`src/rtl/dmem_arbiter.sv`:
```
// dmem_arbiter: shares one data_memory port between two requesters.
//   Port 0 = core load/store unit, port 1 = debug/DMA. Round-robin arbitration
//   with a valid/ready request handshake and a registered 1-cycle response.
//   One access takes three cycles: IDLE (accept) -> ACCESS (memory) -> RESP.
// Ports:
//   clk, rst                    clock, synchronous active-high reset
//   reqN_valid/ready            request handshake (ready only in IDLE)
//   reqN_addr/wdata/we          byte address, store data, 1 = store
//   reqN_byte/half/zext         access size (both set = word), zero-extend load
//   rspN_valid/rdata/err        one-cycle response; rdata is 0 for stores
//   mem_*                       memory controls, all 0 outside ACCESS
//   mem_readData                combinational read data from the memory
// Build option: DMEM_ARB_ALIGN_CHECK_EN enables misalignment detection
//   (misaligned access: no write, rspN_err=1, rspN_rdata=0).
module dmem_arbiter #(
  parameter int BIT_WIDTH  = 32,
  parameter int ADDR_WIDTH = 32
) (
  input  logic                  clk,
  input  logic                  rst,
  input  logic                  req0_valid,
  output logic                  req0_ready,
  input  logic [ADDR_WIDTH-1:0] req0_addr,
  input  logic [BIT_WIDTH-1:0]  req0_wdata,
  input  logic                  req0_we,
  input  logic                  req0_byte,
  input  logic                  req0_half,
  input  logic                  req0_zext,
  output logic                  rsp0_valid,
  output logic [BIT_WIDTH-1:0]  rsp0_rdata,
  output logic                  rsp0_err,
  input  logic                  req1_valid,
  output logic                  req1_ready,
  input  logic [ADDR_WIDTH-1:0] req1_addr,
  input  logic [BIT_WIDTH-1:0]  req1_wdata,
  input  logic                  req1_we,
  input  logic                  req1_byte,
  input  logic                  req1_half,
  input  logic                  req1_zext,
  output logic                  rsp1_valid,
  output logic [BIT_WIDTH-1:0]  rsp1_rdata,
  output logic                  rsp1_err,
  output logic [ADDR_WIDTH-1:0] mem_readAddr,
  output logic [ADDR_WIDTH-1:0] mem_writeAddr,
  output logic [BIT_WIDTH-1:0]  mem_writeData,
  output logic                  mem_writeEn,
  output logic                  mem_addr_byte,
  output logic                  mem_addr_half,
  output logic                  mem_zero_extend,
  input  logic [BIT_WIDTH-1:0]  mem_readData
);

  typedef enum logic [1:0] {IDLE, ACCESS, RESP} state_e;

  typedef struct packed {
    logic [ADDR_WIDTH-1:0] addr;
    logic [BIT_WIDTH-1:0]  wdata;
    logic                  we;
    logic                  bsz;
    logic                  hsz;
    logic                  zext;
  } req_t;

  state_e               state_q;
  req_t                 req_q;
  logic                 win_q, last_grant_q;
  logic [1:0]           rsp_valid_q;
  logic [BIT_WIDTH-1:0] rsp_rdata_q;
  logic                 rsp_err_q;

  req_t r0, r1, sel_d;
  logic grant, win_d;
  logic in_acc, is_byte, is_half, misalign;

  assign r0 = '{addr: req0_addr, wdata: req0_wdata, we: req0_we,
                bsz: req0_byte, hsz: req0_half, zext: req0_zext};
  assign r1 = '{addr: req1_addr, wdata: req1_wdata, we: req1_we,
                bsz: req1_byte, hsz: req1_half, zext: req1_zext};

  // Winner: the only valid port, or the one not granted last time on a tie.
  assign grant = (state_q == IDLE) & (req0_valid | req1_valid) & ~rst;
  assign win_d = (req0_valid & req1_valid) ? ~last_grant_q : req1_valid;
  assign sel_d = win_d ? r1 : r0;

  assign req0_ready = grant & ~win_d;
  assign req1_ready = grant &  win_d;

  // byte and half both set degrade to a word access.
  assign is_byte = req_q.bsz & ~req_q.hsz;
  assign is_half = req_q.hsz & ~req_q.bsz;

`ifdef DMEM_ARB_ALIGN_CHECK_EN
  assign misalign = (is_half & req_q.addr[0]) |
                    (~is_byte & ~is_half & (|req_q.addr[1:0]));
`else
  assign misalign = 1'b0;
`endif

  assign in_acc          = (state_q == ACCESS);
  assign mem_readAddr    = in_acc ? req_q.addr  : '0;
  assign mem_writeAddr   = in_acc ? req_q.addr  : '0;
  assign mem_writeData   = in_acc ? req_q.wdata : '0;
  // rst in ACCESS must stop the write landing at this posedge.
  assign mem_writeEn     = in_acc & req_q.we & ~misalign & ~rst;
  assign mem_addr_byte   = in_acc & is_byte;
  assign mem_addr_half   = in_acc & is_half;
  assign mem_zero_extend = in_acc & req_q.zext;

  assign rsp0_valid = rsp_valid_q[0];
  assign rsp1_valid = rsp_valid_q[1];
  assign rsp0_rdata = rsp_valid_q[0] ? rsp_rdata_q : '0;
  assign rsp1_rdata = rsp_valid_q[1] ? rsp_rdata_q : '0;
  assign rsp0_err   = rsp_valid_q[0] & rsp_err_q;
  assign rsp1_err   = rsp_valid_q[1] & rsp_err_q;

  always_ff @(posedge clk) begin
    if (rst) begin
      state_q      <= IDLE;
      req_q        <= '0;
      win_q        <= 1'b0;
      last_grant_q <= 1'b1;
      rsp_valid_q  <= '0;
      rsp_rdata_q  <= '0;
      rsp_err_q    <= 1'b0;
    end else begin
      case (state_q)
        IDLE: begin
          if (grant) begin
            req_q   <= sel_d;
            win_q   <= win_d;
            state_q <= ACCESS;
          end
        end
        ACCESS: begin
          rsp_valid_q <= win_q ? 2'b10 : 2'b01;
          rsp_rdata_q <= (req_q.we | misalign) ? '0 : mem_readData;
          rsp_err_q   <= misalign;
          state_q     <= RESP;
        end
        RESP: begin
          rsp_valid_q  <= '0;
          rsp_rdata_q  <= '0;
          rsp_err_q    <= 1'b0;
          last_grant_q <= win_q;
          state_q      <= IDLE;
        end
        default: state_q <= IDLE;
      endcase
    end
  end

endmodule

```
`config.mk`:
```
export PLATFORM = asap7
export DESIGN_NAME = dmem_arbiter
export DESIGN_NICKNAME = d
export VERILOG_FILES = /design/src/rtl/dmem_arbiter.sv
export SDC_FILE = /design/constraint.sdc
export NUM_CORES = 1
export LEC_CHECK = 0
export ABC_AREA = 1
export ABC_CLOCK_PERIOD_IN_PS = 502
export BUFFER_PORTS_ARGS = -buffer_cell BUFx2_ASAP7_75t_R
export CAP_MARGIN = 40
export CORE_ASPECT_RATIO = 1.1
export CORE_UTILIZATION = 41
export CORNER = WC
export DETAILED_ROUTE_END_ITERATION = 12
export PLACE_DENSITY = 0.7
export SYNTH_ARGS = -nofsm -noshare
export SYNTH_HDL_FRONTEND = slang
export SYNTH_SLANG_ARGS = --single-unit
```
`constraint.sdc`:
```
# times in ps, capacitances in fF
create_clock -name clk -period 502 [get_ports clk]
set_clock_uncertainty 20 [all_clocks]
set_input_delay 100.4 -clock clk [delete_from_list [all_inputs] [get_ports clk]]
set_output_delay 100.4 -clock clk [all_outputs]
set_load 2 [all_outputs]
```
==> run_results.csv, run 1 <==
group,metric,value,unit
critical_path,crit_required,382,ps
finish,final_nets,1497,
timing,setup_slack,-7.91,ps
critical_path,worstSetupPathType,"reg -> out",
synthesis,synth_area,107,sq um
clocking,clk_latency,100,ps
synthesis,syn_avg_cell_area,0.106,sq um
global_routing,grt_pass1_wl,4.11,mm
power_and_ir_drop,combPwrFrac,33.1,%
power_and_ir_drop,total_power,0.586,mW
global_routing,overflow,0,
power_and_ir_drop,switching_share,34.8,%
critical_path,arrival,390,ps
min_path,hold_path_class,"in -> reg",
critical_path,path_max_fanout,5,
synthesis,synth.area.top_cells,"DFFHQNx1 (29%), AOI21x1 (19%), NOR2x1 (17%)",
power_and_ir_drop,seqPwrFrac,40.8,%
clocking,cts_max_path_buffers,2,
synthesis,syn-instance-count,1016,
power_and_ir_drop,intPower,0.380,mW
critical_path,worstSetupEndpointType,"output pin",
clocking,root_buffer,"BUFx4",
clocking,cts_max_level,3,
timing,timing.final.crit_share,102,%
outcome,outcome,"complete, but fails checks",
synthesis,synthArstFlopShare,0,%
finish,drive_above_1_share,35.1,%
floorplan,io_pins,342,
timing,tightest_slew,313,ps
timing,report.final.hold_viol_count,0,
timing,maxSlewViolCount,0,
global_routing,grt_pass1_vias,8376,
drt,routedWlPerCell,1.87,um
timing,setup_viol,38,
synthesis,synthTopCellsByCount,"INVx1 (208), NOR2x1 (203), AOI21x1 (171)",
finish,area_delta_synth_final,33.7,%
power_and_ir_drop,power.density,4080,mW/mm^2
power_and_ir_drop,power.share.clock,26.1,%
floorplan,core,258,sq um
floorplan,start_util,41.7,%
floorplan,die-area,331,sq um
synthesis,synth.top_cell.area_share,28.8,%
synthesis,ys_types,18,
synthesis,ys.flop_type,"DFFHQNx1",
finish,diodes,0,
global_routing,grt_max_degree,69,
placed_design,port_buffers,339,
synthesis,synth-seq-area-share,28.8,%
timing,fmax,1960,MHz
timing,rsz0062_at_grt,"yes",
drt,finalWirelength,2.72,mm
flow_run,maxCapViolCount,0,
timing,whs,6.70,ps
global_routing,track_usage,9.64,%
power_and_ir_drop,ir_drop,0.00172,V
clocking,cts_made_buffers,9,
timing,relSlewSlack,2.24,%
clocking,cts_tree,"built",
drt,drtIter0Drc,68,
outcome,violations,"negative setup slack",
timing,period_needed,510,ps
drt,viasPerCell,6.02,
synthesis,ys_seq_elements,106,
drt,ant_nets,0,
synthesis,yosysWarnings,1,
synthesis,yosysMostFrequentCell,"INVx1",
critical_path,startpoint_type,"flop",
floorplan,row_count,62,
clocking,path_clk_slew,54,ps
drt,remaining_drc_errors,0,
clocking,cts_sinks,106,
floorplan,die-width,17.4,um
floorplan,chipHeight,19.0,um
drt,vias,8752,
synthesis,synth_top_cell_by_area,"DFFHQNx1",
placed_design,hpwlAfterDp,2.02,mm
power_and_ir_drop,switchingPower,0.204,mW
power_and_ir_drop,p_leak,1910,nW
drt,drt_pre_antenna_iters,3,
placed_design,routabilityCongestion,0.557,
worst max-delay path, cell delays in order (launching register included):
cell and delay [ps]:
DFFHQNx1 108, NAND2x2 38, BUFx6f 45, BUFx12f 34, NOR2x2 23, BUFx6f 33
flip-flops by register name (all words and copies together), names as in the netlist:
name,flops
last_grant_q,1
req_q,68
rsp_rdata_q,32
rsp_valid_q,2
state_q,2
win_q,1
metal layers:
metal,routed length [um],vias up,GRT usage (%)
M7,0,-,0
M6,0,0,0
M5,211,0,4.85
M4,308,213,4.61
M3,1260,520,18.3
M2,939,4390,19.8
M1,-,3629,-
power by group through the flow:
stage	Sequential [mW]	Combinational, mW	Clock (mW)
floorplan	0.242	0.132	0
global placement	0.246	0.169	0
detailed placement	0.246	0.170	0
CTS	0.238	0.180	0.155
global route	0.241	0.204	0.160
finish	0.239	0.194	0.153
repair_timing:
item,4_1_cts,5_1_grt
resized for setup,49,139
setup buffers,14,8
hold buffers,0,10
cloned,3,3
endpoints found under the hold margin,0,10
setup endpoints to repair,120,115
pin swaps,5,0
path summary, 6_finish.rpt:
| kind | from | endpoint | slack [ps] | depth (start not counted) |
|---|---|---|---|---|
| worst min-delay path | req1_wdata[30] | req_q[34] | 7 | 3 |
| worst min register to register | win_q | rsp_valid_q[1] | 85 | 2 |
| worst max-delay path | state_q[1] | mem_readAddr[3] | -8 | 5 |
| worst max register to register | state_q[1] | req_q[1] | 59 | 8 |
cell families (layout without fill, tap and decap cells):
logic type | after synthesis | count (layout) | share of synthesized area [%]
other | 1 | 2 | 0.0407
flip-flops | 106 | 106 | 28.8
buffers and inverters | 316 | 629 | 16.0
AO/OA/AOI/OAI | 244 | 244 | 26.5
AND/OR/NAND/NOR | 349 | 349 | 28.6
cell usage in the layout (no fill, tap or decap):
master          n
BUFx2         295
INVx1         207
AOI21x1       171
NOR2x1        166
NAND2x1       105
DFFHQNx1      104
OAI21x1        72
BUFx3          51
BUFx6f         44
NOR2x2         38
OR3x1          32
BUFx4          11
BUFx12f         8
NAND2x2         3
AND3x1          3
BUFx24          3
INVx2           2
AND2x2          2
TIELOx1         2
CKINVDCx5p33    2
BUFx5           2
DFFHQNx2        2
INVx6           1
INVx3           1
AO21x1          1
INVx5           1
CKINVDCx6p67    1
cell type report:
type	count	area, sq um
well taps	124	3.62
fillers	1473	114
clock inverters	4	1.09
inverters	211	9.36
multi-input cells	593	61.4
repair buffers	402	34.9
flip-flops and latches	106	30.9
clock buffers	12	2.23
tie cells	2	0.0875
stage by stage:
stage / utilization (%) / setup WS [ps] / instance area [sq um] / setup TNS, ps / std cells
floorplan: - / 53.2 / 107 / 0 / 1017
global placement: 50.7 / 64.1 / 131 / 0 / 1401
detailed placement: 50.7 / 60.1 / 131 / 0 / 1401
CTS: 53.2 / -6.82 / 137 / -136 / 1434
global route: 55.7 / -23.9 / 144 / -1339 / 1454
finish: 55.7 / -7.91 / 144 / -115 / 1454
(Power assumes the default switching activity.)
==> run 2, diff against run 1 <==
- BUFFER_PORTS_ARGS: -buffer_cell BUFx2_ASAP7_75t_R -> -buffer_cell BUFx4_ASAP7_75t_R
- CTS_CLUSTER_SIZE: unset -> 28
- SLEW_MARGIN: unset -> 0
==> run_results.csv, run 2 (same netlist as run 1, synthesis figures left out) <==
group,metric,value,unit
outcome,outcome,"complete, but fails checks",
outcome,violations,"negative setup slack",
floorplan,die-area,331,sq um
clocking,path_clk_slew,53,ps
clocking,cts_max_level,3,
floorplan,row_count,62,
placed_design,routabilityCongestion,0.543,
finish,fin_util,57.2,%
global_routing,track_usage,9.89,%
placed_design,hpwlAfterDp,2.07,mm
drt,drtIter0Drc,93,
timing,timing.final.crit_share,103,%
timing,report.final.hold_viol_count,0,
global_routing,grt_pass1_vias,8374,
clocking,cts_max_path_buffers,2,
finish,top_regs,"req_q x68, rsp_rdata_q x32",
drt,ant_nets,0,
timing,relSlewSlack,17.6,%
finish,diodes,0,
power_and_ir_drop,power.density,4020,mW/mm^2
critical_path,path_max_fanout,13,
global_routing,grt_pass1_wl,4.24,mm
timing,period_needed,516,ps
min_path,hold_path_class,"in -> reg",
floorplan,die-width,17.4,um
finish,largest_reg_flops,68,
placed_design,port_buffers,339,
clocking,cts_tree,"built",
finish,fin_cells,1433,
timing,maxSlewViolCount,0,
timing,setup_viol,93,
min_path,hp-start,"req1_wdata[9]",
power_and_ir_drop,total_power,0.592,mW
power_and_ir_drop,p_leak,2120,nW
finish,nFillCells,1437,
finish,largest_register,"req_q",
critical_path,arrival,396,ps
finish,drive_above_1_share,32.0,%
clocking,cts_sinks,106,
critical_path,worstSetupEndpointType,"output pin",
floorplan,io_pins,342,
timing,whs,19.2,ps
finish,most-common-layout-cells,"BUFx4 (327), INVx1 (207), NOR2x1 (193)",
finish,multi_input_area,59.8,sq um
finish,fin_area,147,sq um
power_and_ir_drop,ir_drop,0.00176,V
global_routing,overflow,0,
timing,tightest_slew,264,ps
timing,fmax,1940,MHz
drt,drt_pre_antenna_iters,4,
clocking,cts_made_buffers,9,
drt,remaining_drc_errors,0,
drt,vias,8585,
flow_run,maxCapViolCount,0,
critical_path,r2r-start,"state_q[1]",
critical_path,startpoint_type,"flop",
floorplan,chipHeight,19.0,um
finish,regArea,30.9,sq um
clocking,root_buffer,"BUFx4",
finish,layout_commonest_cell,"BUFx4",
critical_path,crit_required,382,ps
critical_path,worstSetupPathType,"reg -> out",
timing,rsz0062_at_grt,"yes",
finish,area_delta_synth_final,37.2,%
global_routing,grt_max_degree,69,
finish,final_nets,1476,
placed_design,placed_cell_area,141,sq um
floorplan,core,258,sq um
critical_path,crit_path_start,"state_q[1]",
drt,finalWirelength,2.70,mm
drt,viasPerCell,5.99,
floorplan,start_util,41.7,%
placed_design,placed_cells,1401,
timing,setup_slack,-14.2,ps
drt,routedWlPerCell,1.88,um
clocking,clk_latency,99,ps
[run 2: cell count changes in the layout (fill, tap and decap cells not counted), sizes merged]
cell | previous run | this run
BUF | 414 | 394
INV | 212 | 211
[run 2: worst paths after layout]
| check | endpoint | slack, ps | cells after the start |
|---|---|---|---|
| worst min register to register | rsp_valid_q[1] | 81 | 2 |
| worst min-delay path | req_q[13] | 19 | 3 |
| worst max register to register | req_q[67] | 75 | 7 |
| worst max-delay path | mem_readAddr[23] | -14 | 4 |
[run 2: layout make-up]
type	instances	share of cell area, %
clock inverter	3	0.693
sequential	106	21.0
timing repair buffer	381	27.2
clock buffer	13	1.65
inverter	211	6.35
tie	2	0.0594
tap	124	2.45
multi-input combinational	593	40.6
[run 2: worst max-delay path, stage by stage (launching register included)]
cell and delay [ps]:
DFFHQNx1 102, NAND2x2 57, BUFx6f 54, NOR2x1 28, BUFx4 47
[run 2: timing repair]
action / CTS / global route
hold buffers: 0 / 0
gates cloned: 2 / 0
pin swaps: 4 / 6
setup buffers: 11 / 4
gates resized for setup: 48 / 15
setup endpoints to repair: 135 / 102
[run 2: power by group]
| group | internal, mW | switching [mW] | leakage, nW | total, mW |
|---|---|---|---|---|
| Clock | 0.0838 | 0.0751 | 56.4 | 0.159 |
| Sequential | 0.221 | 0.0155 | 299 | 0.237 |
| Combinational | 0.0880 | 0.107 | 1760 | 0.196 |
| Total | 0.393 | 0.197 | 2120 | 0.592 |
[run 2: stage by stage]
stage,TNS [ps],setup WS [ps]
after floorplan,0,53.2
after global placement,0,53.2
after detailed placement,0,47.6
after CTS,-992,-20.5
after global routing,-2456,-31.8
final,-712,-14.2
[run 2: per-layer routing]
layer  GRT usage, %  vias up  routed length [um]
M4             4.47      211                 292
M7                0        -                   0
M1                -     3587                   -
M2             20.3     4273                 930
M6                0        0                   0
M5             6.23        2                 275
M3             18.0      512                1200
